**src/rtl/sram_arb_pkg.sv**
```systemverilog
// Shared types and helpers for the SRAM port arbiter.
package sram_arb_pkg;

    typedef enum logic [1:0] {
        ST_IDLE   = 2'd0,
        ST_SETUP  = 2'd1,
        ST_ACCESS = 2'd2,
        ST_HOLD   = 2'd3
    } state_t;

    localparam int CNT_W = 4;

    function automatic int idx_w(input int n);
        return (n > 1) ? $clog2(n) : 1;
    endfunction

endpackage

```
**src/rtl/sram_rr_arbiter.sv**
```systemverilog
// Combinational grant selection: first requester found searching upward from
// ptr_i, wrapping at NPORTS-1. A constant zero pointer gives fixed priority.
module sram_rr_arbiter
    import sram_arb_pkg::*;
#(
    parameter int NPORTS = 2,
    localparam int PW    = idx_w(NPORTS)
) (
    input  logic [NPORTS-1:0] req_i,
    input  logic [PW-1:0]     ptr_i,
    output logic [NPORTS-1:0] gnt_o
);

    logic found;

    always_comb begin
        gnt_o = '0;
        found = 1'b0;
        for (int i = 0; i < NPORTS; i++) begin
            if (!found && req_i[(int'(ptr_i) + i) % NPORTS]) begin
                gnt_o[(int'(ptr_i) + i) % NPORTS] = 1'b1;
                found = 1'b1;
            end
        end
    end

endmodule

```
**src/rtl/sram_port_arbiter.sv**
```systemverilog
// Multi-port arbiter in front of an asynchronous SRAM (IDLE/SETUP/ACCESS/HOLD).
// Define SRAM_ARB_RR_EN for round-robin arbitration; default is fixed priority.
module sram_port_arbiter
    import sram_arb_pkg::*;
#(
    parameter int ADDR_W   = 15,
    parameter int DATA_W   = 8,
    parameter int NPORTS   = 2,
    parameter int WAIT_CYC = 1
) (
    input  logic                     clk,
    input  logic                     rst,
    input  logic [NPORTS-1:0]        req,
    input  logic [NPORTS-1:0]        wr,
    input  logic [NPORTS*ADDR_W-1:0] addr,
    input  logic [NPORTS*DATA_W-1:0] wdata,
    output logic [NPORTS-1:0]        ack,
    output logic [DATA_W-1:0]        rdata,
    output logic [ADDR_W-1:0]        sram_addr,
    output logic [DATA_W-1:0]        sram_dq_o,
    output logic                     sram_dq_oe,
    input  logic [DATA_W-1:0]        sram_dq_i,
    output logic                     sram_nce,
    output logic                     sram_noe,
    output logic                     sram_nwe
);

    localparam int PW = idx_w(NPORTS);

    state_t             state_q;
    logic [CNT_W-1:0]   cnt_q;
    logic [NPORTS-1:0]  gnt_q;
    logic [NPORTS-1:0]  ack_q;
    logic               wr_q;
    logic [DATA_W-1:0]  rdata_q;
    logic [ADDR_W-1:0]  addr_q;
    logic [DATA_W-1:0]  dq_o_q;
    logic               nce_q;
    logic               noe_q;
    logic               nwe_q;
    logic               dq_oe_q;

    logic [NPORTS-1:0]  gnt;
    logic [PW-1:0]      ptr;
    logic [PW-1:0]      gidx;
    logic [ADDR_W-1:0]  sel_addr;
    logic [DATA_W-1:0]  sel_wdata;
    logic               sel_wr;

    sram_rr_arbiter #(.NPORTS(NPORTS)) u_arb (
        .req_i (req),
        .ptr_i (ptr),
        .gnt_o (gnt)
    );

    always_comb begin
        gidx = '0;
        for (int i = 0; i < NPORTS; i++) begin
            if (gnt[i]) gidx = PW'(i);
        end
    end

    assign sel_addr  = addr[int'(gidx)*ADDR_W +: ADDR_W];
    assign sel_wdata = wdata[int'(gidx)*DATA_W +: DATA_W];
    assign sel_wr    = wr[gidx];

`ifdef SRAM_ARB_RR_EN
    logic [PW-1:0] ptr_q;
    logic [PW-1:0] ptr_d;

    // Next search starts one past the port being granted now.
    always_comb begin
        ptr_d = (int'(gidx) == NPORTS - 1) ? '0 : gidx + 1'b1;
    end

    always_ff @(posedge clk or posedge rst) begin
        if (rst) begin
            ptr_q <= '0;
        end else if (state_q == ST_IDLE && |req) begin
            ptr_q <= ptr_d;
        end
    end

    assign ptr = ptr_q;
`else
    assign ptr = '0;
`endif

    always_ff @(posedge clk or posedge rst) begin
        if (rst) begin
            state_q <= ST_IDLE;
            cnt_q   <= '0;
            gnt_q   <= '0;
            ack_q   <= '0;
            wr_q    <= 1'b0;
            rdata_q <= '0;
            addr_q  <= '0;
            dq_o_q  <= '0;
            nce_q   <= 1'b1;
            noe_q   <= 1'b1;
            nwe_q   <= 1'b1;
            dq_oe_q <= 1'b0;
        end else begin
            ack_q <= '0;
            case (state_q)
                ST_IDLE: begin
                    // Request fields are latched once here; later port changes are ignored.
                    if (|req) begin
                        state_q <= ST_SETUP;
                        gnt_q   <= gnt;
                        wr_q    <= sel_wr;
                        addr_q  <= sel_addr;
                        dq_o_q  <= sel_wdata;
                        nce_q   <= 1'b0;
                        dq_oe_q <= sel_wr;
                    end
                end
                ST_SETUP: begin
                    state_q <= ST_ACCESS;
                    cnt_q   <= CNT_W'(WAIT_CYC - 1);
                    noe_q   <= wr_q;
                    nwe_q   <= ~wr_q;
                end
                ST_ACCESS: begin
                    if (cnt_q == '0) begin
                        state_q <= ST_HOLD;
                        noe_q   <= 1'b1;
                        nwe_q   <= 1'b1;
                        ack_q   <= gnt_q;
                        if (!wr_q) rdata_q <= sram_dq_i;
                    end else begin
                        cnt_q <= cnt_q - 1'b1;
                    end
                end
                ST_HOLD: begin
                    state_q <= ST_IDLE;
                    nce_q   <= 1'b1;
                    dq_oe_q <= 1'b0;
                end
                default: state_q <= ST_IDLE;
            endcase
        end
    end

    assign ack        = ack_q;
    assign rdata      = rdata_q;
    assign sram_addr  = addr_q;
    assign sram_dq_o  = dq_o_q;
    assign sram_dq_oe = dq_oe_q;
    assign sram_nce   = nce_q;
    assign sram_noe   = noe_q;
    assign sram_nwe   = nwe_q;

endmodule

```
**config.mk**
```make
export PLATFORM = asap7
export DESIGN_NAME = sram_port_arbiter
export DESIGN_NICKNAME = d
export VERILOG_FILES = /design/src/rtl/sram_arb_pkg.sv /design/src/rtl/sram_rr_arbiter.sv /design/src/rtl/sram_port_arbiter.sv
export SDC_FILE = /design/constraint.sdc
export NUM_CORES = 1
export LEC_CHECK = 0
export ABC_AREA = 1
export BUFFER_PORTS_ARGS = -buffer_cell BUFx2_ASAP7_75t_R
export CAP_MARGIN = 40
export CORE_MARGIN = 0.5
export CORE_UTILIZATION = 40
export CORNER = TC
export CTS_CLUSTER_DIAMETER = 10
export DETAILED_ROUTE_END_ITERATION = 10
export HOLD_SLACK_MARGIN = 8.0
export PLACE_DENSITY = 0.68
export SETUP_SLACK_MARGIN = 20.0
export SYNTH_ARGS = -nofsm -noshare
export SYNTH_HDL_FRONTEND = slang
export SYNTH_HIERARCHICAL = 1
export SYNTH_MINIMUM_KEEP_SIZE = 0
export SYNTH_SLANG_ARGS = --single-unit
```
**constraint.sdc**
```tcl
# times in ps, capacitances in fF
create_clock -name clk -period 313 [get_ports clk]
set_input_delay 46.95 -clock clk [delete_from_list [all_inputs] [get_ports clk]]
set_output_delay 46.95 -clock clk [all_outputs]
set_load 2 [all_outputs]
```
==> results of run 1 <==
-- state kept, by name (all words and copies together) (netlist names) --
name,flops
sram_addr,15
rdata,8
sram_dq_o,8
cnt_q,4
ack,2
gnt_q,2
state_q,2
sram_dq_oe,1
sram_nce,1
sram_noe,1
sram_nwe,1
wr_q,1
-- layer usage --
metal / GRT usage / vias to the layer above / wire [um]
M1: - / 1070 / -
M4: 0.03000 / 49 / 52
M2: 0.1598 / 1329 / 247
M6: 0 / 0 / 0
M3: 0.1497 / 127 / 314
M7: 0 / - / 0
M5: 0.02283 / 0 / 28
-- cell usage after synthesis, drive strengths merged --
library cell,n,area share
AO21,50,0.12
INV,50,0.061
DFFASRHQN,46,0.47
NOR2,34,0.084
AND2,25,0.060
NAND2,20,0.065
OAI21,15,0.047
BUF,11,0.029
NAND3,8,0.034
AOI21,4,0.012
AND3,1,0.0023
NOR3,1,0.0078
OR3,1,0.0023
TIEHI,1,0.0012
TIELO,1,0.0012
XNOR2,1,0.0043
XOR2,1,0.0043
-- repair_timing --
| item | in CTS | in global routing |
|---|---|---|
| setup endpoints to repair | 0 | 0 |
| hold buffers | 1 | 1 |
| hold endpoints to repair | 1 | 1 |
-- kinds of logic after synthesis --
| logic type | after synthesis | share of synthesized area |
|---|---|---|
| AND/OR/NAND/NOR | 90 | 0.2565 |
| AO/OA/AOI/OAI | 69 | 0.1762 |
| buffers and inverters | 61 | 0.09006 |
| flip-flops | 46 | 0.4663 |
| XOR/XNOR | 2 | 0.008577 |
| other | 2 | 0.002339 |
-- per-stage QoR --
step | area [um^2] | total power, mW | setup slack, ps
6_report | 48.99 | 0.8795 | 49.69
4_1_cts | 48.92 | 0.8884 | 47.64
3_5_place_dp | 48.01 | 0.7937 | 56.07
3_3_place_gp | 48.01 | 0.7868 | 64.24
5_1_grt | 48.99 | 0.9188 | 37.52
2_1_floorplan | 39.41 | 0.6917 | 85.52
-- final cells by class --
| class | count | share of cell area |
|---|---|---|
| Sequential cell | 46 | 0.3560 |
| Multi-Input combinational cell | 161 | 0.3369 |
| Timing Repair Buffer | 104 | 0.1589 |
| Inverter | 50 | 0.04673 |
| Tie cell | 48 | 0.04286 |
| Tap cell | 70 | 0.04167 |
| Clock buffer | 7 | 0.01518 |
| Clock inverter | 1 | 0.001786 |
-- worst register-to-register path, stage delays in order (launching register included) --
cell and delay, ps:
DFFASRHQNx1 87, NAND2x2 26, NOR2x2 42, BUFx3 54, NOR2x1 19, AO21x1 19
-- power groups by stage --
stage          Combinational, mW  Sequential, mW  Clock [mW]
2_1_floorplan              0.373           0.319           0
3_3_place_gp               0.460           0.327           0
3_5_place_dp               0.466           0.328           0
4_1_cts                    0.467           0.322      0.0996
5_1_grt                    0.488           0.326       0.104
6_report                   0.461           0.320      0.0975
-- how the worst min path moves through the flow --
stage                       startpoint        to  depth (start not counted)
after detailed placement      sram_nwe  sram_nwe                          1
after CTS                 sram_dq_i[1]  rdata[1]                          3
final                     sram_dq_i[4]  rdata[4]                          3
after global placement        sram_nwe  sram_nwe                          1
after floorplan               sram_nwe  sram_nwe                          1
after global routing      sram_dq_i[0]  rdata[0]                          3
==> results.yml, run 1 <==
outcome:
  status: "finished clean"
routing:
  ant_nets: 0
  vias: 2575
  drt_iter0_markers: 24
  drc: 0
  viasPerCell: 5.287
  finalWirelength_um: 643
  dr.pass1.iters: 2
  wl_per_cell_um: 1.320
placement:
  place_congestion: 0.5187
  placed_cells: 477
  dp_hpwl_um: 519.4
  io_buffers: 96
cts:
  tritoncts: "built"
  cts_sinks: 46
  cts_buffers: 5
  ctsResizeCount: 0
  cts_setup_buffers: 0
  clkTransAtPathRegs_ps: 42
  clockRootBuffer: "BUFx2"
  h-tree-depth: 2
  clk_path_buf_depth: 2
  clk-insertion-delay-late_ps: 56
pwr:
  internal-power_mw: 0.5083
  leakage_nw: 31.95
  comb_power_share: 0.525
  power_switching_mw: 0.3711
  pwr-share-seq: 0.364
  clock_power_share: 0.111
  ir_drop_mv: 5.334
  powerDensity_nw_per_um2: 17950
  switching_share: 0.4219
timing:
  rsz0062_at_grt: "false"
  tightest_slew_ps: 150.5
  hold_slack_ps: 10.99
  slew-limit-headroom: 0.5296
  maxSlewViolCount: 0
  fin_skew_ps: 5.430
  hold_viol: 0
  setup_viol: 0
  period_minus_slack_ps: 263.3
  max_clock_freq_mhz: 3798
  finalCritPeriodShare: 0.8412
  setup-tns-final_ps: 0
synthesis:
  yosysSeqAreaShare: 0.4663
  synth_cells: 270
  syn_area_per_cell_um2: 0.1385
  synth_warnings: 33
  ys_seq_elements: 46
  syn_area_um2: 37.40
  synth_cell_types: 25
finish:
  fin_util: 0.5393
  fillers: 530
  synthToLayoutAreaGrowth_pct: 30.99
  layout.cells.non_filler: 487
  final_cell_mix: "BUFx2 (103), AO21x1 (50), DFFASRHQNx1 (46), TIEHIx1 (46), INVx1 (44)"
  regArea_um2: 17.44
  multi_input_area_um2: 16.50
  nets: 476
  drive_gt1_frac: 0.3861
  final_common_cell: "BUFx2"
  diodes: 0
job:
  drv_cap: 0
critical_path:
  crit_path_start: "state_q[0]"
  cp_data_required_time_ps: 352
  crit_type: "reg2reg"
  cp_num_buf_inv: 1
  max_stage_delay_ps: 87
  worstReg2RegEnd: "sram_dq_o[2]"
  cp-endpoint: "sram_dq_o[2]"
  r2r_cells: 5
  path_delay_family: "flip-flops"
  cp_max_fo: 20
  r2r_setup_slack_ps: 50
  crit_chain: "NAND2x2 -> NOR2x2 -> BUFx3 -> NOR2x1 -> AO21x1"
  crit_slowest_cell: "DFFASRHQNx1"
  worstPathArrival_ps: 303
  rr_startpoint: "state_q[0]"
  end_kind: "flip-flop"
  crit_path_start_kind: "flip-flop"
  critical_path_depth: 5
floorplan:
  fp.dieW_um: 10.67
  num_rows: 35
  core_area_um2: 90.83
  die_h_um: 10.67
  dieArea_um2: 113.8
  initial_core_util: 0.4117
  io_pins: 97
global_routing:
  grt_pass1_wl_um: 1083
  grt_max_degree: 33
  grt-ovfl-total: 0
  track_usage: 0.07391
  grt_pass1_vias: 2594
hold_path:
  hold_class: "in2reg"
(Power assumes the default switching activity.)
==> run 2: changes to the inputs <==
PLACE_DENSITY = 0.71   (was 0.68)
clock period = 210 ps   (was 313 ps; I/O delays follow)
==> run 2 against run 1 <==
The run now ends with negative setup slack unresolved. Total power up 91%. Via count rose by 20%. Clock-buffer cell count shrank 2. Global-route usage grew 1.1 points. Critical path depth unchanged. Flip-flop and latch count did not move. Register-to-register slack got worse by 65 ps. Clock power increased by 21%. Largest cell class is now multi-input gates. Largest power group unchanged.
==> results.yml, run 2 (synthesis results as in run 1) <==
pwr:
  powerDensity_nw_per_um2: 27950
  leakage_nw: 46.64
  ir_drop_mv: 10.13
  p_total_mw: 1.682
critical_path:
  rr_startpoint: "state_q[0]"
  r2r_cells: 5
  worstPathArrival_ps: 266
  worstReg2RegEnd: "sram_addr[14]"
  r2r_setup_slack_ps: -15
  cp_num_buf_inv: 1
  cp_data_required_time_ps: 251
  crit_type: "reg2reg"
  max_stage_delay_ps: 86
  crit_chain: "NAND2x2 -> NOR2x2 -> BUFx12f -> NOR2x1 -> AO21x1"
  path_delay_family: "flip-flops"
  crit_slowest_cell: "DFFASRHQNx1"
  end_kind: "flip-flop"
  crit_path_start_kind: "flip-flop"
  cp_max_fo: 20
timing:
  maxSlewViolCount: 0
  finalCritPeriodShare: 1.071
  hold_slack_ps: 11.99
  period_minus_slack_ps: 224.8
  hold_viol: 0
  tightest_slew_ps: 90.62
  rsz0062_at_grt: "true"
  setup_viol: 40
  max_clock_freq_mhz: 4448
  slew-limit-headroom: 0.7168
  fin_ws_ps: -14.83
  fin_skew_ps: 5.787
  setup-tns-final_ps: -370.2
cts:
  cts_buffers: 5
  clk-insertion-delay-late_ps: 57
  h-tree-depth: 2
  clk_path_buf_depth: 2
  tritoncts: "built"
  clkTransAtPathRegs_ps: 44
  clockRootBuffer: "BUFx2"
  cts_sinks: 46
global_routing:
  grt-ovfl-total: 0
  grt_max_degree: 21
  track_usage: 0.08474
  grt_pass1_wl_um: 1260
  grt_pass1_vias: 3050
routing:
  wl_per_cell_um: 1.299
  finalWirelength_um: 769
  drt_iter0_markers: 38
  top_layer: "M5"
  viasPerCell: 5.215
  route.m4.wl_um: 70
  ant_nets: 0
  vias: 3087
  m2Wirelength_um: 263
  dr.pass1.iters: 2
  drc: 0
  wl_m3_um: 410
finish:
  final_cell_mix: "BUFx2 (105), BUFx3 (98), AO21x1 (50), DFFASRHQNx1 (46), TIEHIx1 (46)"
  layout.cells.non_filler: 592
  largest_reg_flops: 15
  diodes: 0
  synthToLayoutAreaGrowth_pct: 60.86
  fin_util: 0.6623
  drive_gt1_frac: 0.5402
  final_common_cell: "BUFx2"
  regArea_um2: 17.44
  final_cell_area_um2: 60.16
  nets: 581
  multi_input_area_um2: 17.88
  fillers: 480
hold_path:
  timing.hold.worst_path_depth: 4
  hold_class: "in2reg"
  hp-start: "sram_dq_i[6]"
  whs_endpoint: "rdata[6]"
floorplan:
  die_h_um: 10.67
  initial_core_util: 0.4117
  io_pins: 97
  fp.dieW_um: 10.67
  dieArea_um2: 113.8
  core_area_um2: 90.83
  num_rows: 35
placement:
  place_congestion: 0.5200
  pre_cts_ws_ps: -20.58
  dp_hpwl_um: 526.3
  placed_cells: 490
  io_buffers: 96
  placed_area_um2: 49.21
outcome:
  violations: "negative setup slack"
  status: "finished, violations left"
job:
  drv_cap: 0
[run 2: cell count changes in the layout (fill, tap and decap cells not counted), moves of 2 or more]
cell     delta
NAND3x2     +8
INVx3       +3
NAND3x1     -8
BUFx6f      +5
BUFx3      +94
INVx1       -5
BUFx2       +2
INVx4       +2
INVx2       +2
NAND2x1     -2
BUFx12f     +3
NAND2x2     +3
[run 2: repair_timing]
action	in CTS	in global routing
endpoints found under the setup margin	81	83
pin swaps	18	12
hold buffers	37	4
setup buffers	37	15
hold endpoints to repair	49	4
cloned	1	0
resized for setup	52	15
[run 2: how the worst max path moves through the flow]
| stage | startpoint | to | slack, ps | cells past startpoint |
|---|---|---|---|---|
| after CTS | state_q[1] | sram_addr[14] | -9 | 5 |
| final | state_q[0] | sram_addr[14] | -15 | 5 |
| after detailed placement | state_q[1] | cnt_q[2] | -21 | 5 |
| after global routing | state_q[0] | sram_addr[14] | -23 | 5 |
| after floorplan | cnt_q[0] | rdata[0] | -13 | 6 |
| after global placement | state_q[1] | cnt_q[2] | -14 | 5 |
[run 2: area by class of cell]
| cell class | instances | area share |
|---|---|---|
| inverter | 50 | 0.04023 |
| timing repair buffer | 208 | 0.2937 |
| clock inverter | 3 | 0.004120 |
| clock buffer | 5 | 0.006059 |
| tap | 70 | 0.03393 |
| tie | 48 | 0.03490 |
| sequential | 46 | 0.2899 |
| multi-input combinational | 162 | 0.2971 |
[run 2: per-layer routing]
| metal | vias up | GRT usage |
|---|---|---|
| M7 | - | 0 |
| M6 | 0 | 0 |
| M5 | 0 | 0.02021 |
| M4 | 45 | 0.03072 |
| M3 | 180 | 0.1833 |
| M2 | 1588 | 0.1780 |
| M1 | 1274 | - |
[run 2: power by group]
group	switching [mW]	total (mW)	internal, mW	leakage [nW]
combinational	0.516	1.09	0.579	38.3
sequential	0.0694	0.468	0.399	7.68
clock	0.0870	0.118	0.0312	0.622
total	0.672	1.68	1.01	46.6
[run 2: worst min-delay path: stages]
cell,delay (ps)
BUFx2,15
BUFx2,21
NAND3x2,17
NAND2x2,8
==> run 3: changes to the inputs <==
--- a/config.mk
+++ b/config.mk
@@ -6,5 +6,4 @@
 export NUM_CORES = 1
 export LEC_CHECK = 0
-export ABC_AREA = 1
 export BUFFER_PORTS_ARGS = -buffer_cell BUFx2_ASAP7_75t_R
 export CAP_MARGIN = 40
==> constraint.sdc (replaced) <==
# times in ps, capacitances in fF
create_clock -name clk -period 210 [get_ports clk]
set_input_delay 31.5 -clock clk [delete_from_list [all_inputs] [get_ports clk]]
set_output_delay 31.5 -clock clk [all_outputs]
set_load 1 [all_outputs]
==> run 3 against run 2 <==
The flow still finishes with violations (negative setup slack). Register-to-register slack better by 9 ps. Flip-flop and latch count did not move. Area after synthesis is 4.1% lower. Cell count shrank 3.2%. Non-clock buffer count is 5 lower. Via count is 4.7% higher. Final area shrank 7.0%. Sequential power up 5.8%. Maximum frequency increased by 4.2%. Die area fell by 3.7%. Sequential share of layout area grew 2.2 points. Critical path type unchanged. Largest power group unchanged. Highest routed layer unchanged.
==> results.yml, run 3 <==
finish:
  largest_reg_flops: 15
  fillers: 447
  nets: 565
  final_common_cell: "BUFx2"
  layout.cells.non_filler: 573
  final_cell_mix: "BUFx2 (116), BUFx3 (81), INVx1 (68), DFFASRHQNx1 (46), TIEHIx1 (46)"
  synthToLayoutAreaGrowth_pct: 56.02
  drive_gt1_frac: 0.5248
  fin_util: 0.6487
  diodes: 0
timing:
  setup_viol: 27
  tightest_slew_ps: 72.47
  fin_ws_ps: -5.700
  max_clock_freq_mhz: 4636
  period_minus_slack_ps: 215.7
  finalCritPeriodShare: 1.027
  hold_slack_ps: 11.22
  hold_viol: 0
  maxSlewViolCount: 0
  slew-limit-headroom: 0.7735
  fin_skew_ps: 6.305
  rsz0062_at_grt: "true"
placement:
  io_buffers: 96
  placed_cells: 479
  dp_hpwl_um: 542.6
  pre_cts_ws_ps: -6.051
  place_congestion: 0.5471
critical_path:
  cp_data_required_time_ps: 247
  crit_type: "reg2reg"
  r2r_cells: 4
  worstReg2RegEnd: "sram_addr[6]"
  r2r_setup_slack_ps: -6
  rr_startpoint: "state_q[0]"
  crit_path_start_kind: "flip-flop"
  cp_max_fo: 6
  worstPathArrival_ps: 253
  end_kind: "flip-flop"
synthesis:
  synth_cell_types: 28
  synth_adder_area_share: 0
  syn_area_per_cell_um2: 0.1359
  ys_top_cells_by_count: "INVx1 (70), DFFASRHQNx1 (46), AOI21x1 (27), OA211x2 (27), NAND2x1 (26)"
  yosysSeqAreaShare: 0.4862
  yosysMostFrequentCell: "INVx1"
  synth-xor-area-share: 0.004472
  postSynth.asyncResetShare: 1.000
  synthTopCellsByArea: "DFFASRHQNx1 (49%), AOI21x1 (8.8%), OA211x2 (8.8%), INVx1 (8.5%), NAND2x1 (6.3%)"
  syn_area_um2: 35.87
  synth_top_area_frac: 0.4862
  synth_warnings: 33
  synth_compound_area_frac: 0.2260
  synthSimpleGateAreaFrac: 0.1492
  synth_comb_area_leader: "compound AO/OA/AOI/OAI gates"
  yosysTopAreaCell: "DFFASRHQNx1"
  ys_seq_elements: 46
  synth_cells: 264
  ys.flop_type: "DFFASRHQNx1"
pwr:
  p_total_mw: 1.488
  leakage_nw: 42.86
  ir_drop_mv: 7.678
  powerDensity_nw_per_um2: 26590
cts:
  clockRootBuffer: "BUFx2"
  clk_path_buf_depth: 2
  clk-insertion-delay-late_ps: 56
  h-tree-depth: 2
  clkTransAtPathRegs_ps: 43
  cts_buffers: 5
  tritoncts: "built"
  cts_sinks: 46
floorplan:
  fp.dieW_um: 10.47
  dieArea_um2: 109.6
  die_h_um: 10.47
  core_area_um2: 86.26
  initial_core_util: 0.4158
  num_rows: 34
  io_pins: 97
routing:
  ant_nets: 0
  drc: 0
  viasPerCell: 5.640
  wl_per_cell_um: 1.398
  vias: 3232
  dr.pass1.iters: 3
  drt_iter0_markers: 56
  finalWirelength_um: 801
global_routing:
  grt_max_degree: 25
  track_usage: 0.08913
  grt-ovfl-total: 0
  grt_pass1_vias: 3176
  grt_pass1_wl_um: 1305
hold_path:
  hold_class: "in2async"
outcome:
  violations: "negative setup slack"
  status: "finished, violations left"
job:
  drv_cap: 0
run 3: changes by cell type after synthesis, sizes merged, moves of 7 or more:
cell,before,now
AO21,50,1
NOR2,34,1
OA211,0,27
AOI21,4,27
AND2,25,3
INV,50,72
OAI21,15,0
OA21,0,13
OR5,0,8
NAND3,8,1
run 3: how the worst max path moves through the flow:
| stage | from | endpoint | slack (ps) |
|---|---|---|---|
| finish | state_q[0] | sram_addr[6] | -6 |
| global route | state_q[1] | sram_dq_o[4] | -11 |
| CTS | state_q[0] | sram_addr[0] | -7 |
| detailed placement | state_q[1] | sram_dq_o[2] | -6 |
| global placement | state_q[1] | sram_dq_o[3] | -0.6 |
| floorplan | state_q[1] | sram_addr[10] | -26 |
run 3: repair_timing:
action                     in CTS  in global routing
setup endpoints to repair      68                 80
hold buffers                   47                  1
hold endpoints to repair       32                  1
gates cloned                    0                  2
pin swaps                       1                  4
gates resized for setup        18                 24
setup buffers                  18                 19
run 3: critical path, cell delays in order, from the launching register on:
cell         delay [ps]
DFFASRHQNx1          68
OA211x2              52
BUFx3                27
OA211x2              37
AOI21x1              13
run 3: cell type report:
cell class	count	area [um^2]	area share
sequential	46	17.44	0.3116
timing repair buffer	203	16.72	0.2989
multi-input combinational	129	13.88	0.2480
inverter	72	3.222	0.05758
tie	48	2.100	0.03752
tap	68	1.983	0.03544
clock buffer	6	0.5395	0.009640
clock inverter	1	0.07290	0.001303
run 3: layer usage:
metal,vias up,track usage,wire (um)
M1,1280,-,-
M2,1689,0.1863,281
M3,218,0.1902,406
M4,45,0.03202,82
M5,0,0.02633,31
M6,0,0,0
M7,-,0,0
run 3: cells by family after synthesis:
group,after synthesis
DFF,46
AOI/OAI and AO/OA,71
and+or+nand+nor,57
buffers and inverters,87
other,2
xor gates and xnor gates,1
run 3: where the power goes:
group	total (mW)	internal (mW)	switching [mW]
Combinational	0.869	0.510	0.359
Clock	0.124	0.0424	0.0812
Sequential	0.495	0.433	0.0617
run 3: metrics by stage:
stage / setup TNS, ps / area [um^2]
finish: -77.37 / 55.96
global route: -249.3 / 55.96
CTS: -72.96 / 53.60
detailed placement: -81.82 / 47.69
global placement: -2.537 / 47.69
floorplan: -612.1 / 38.24
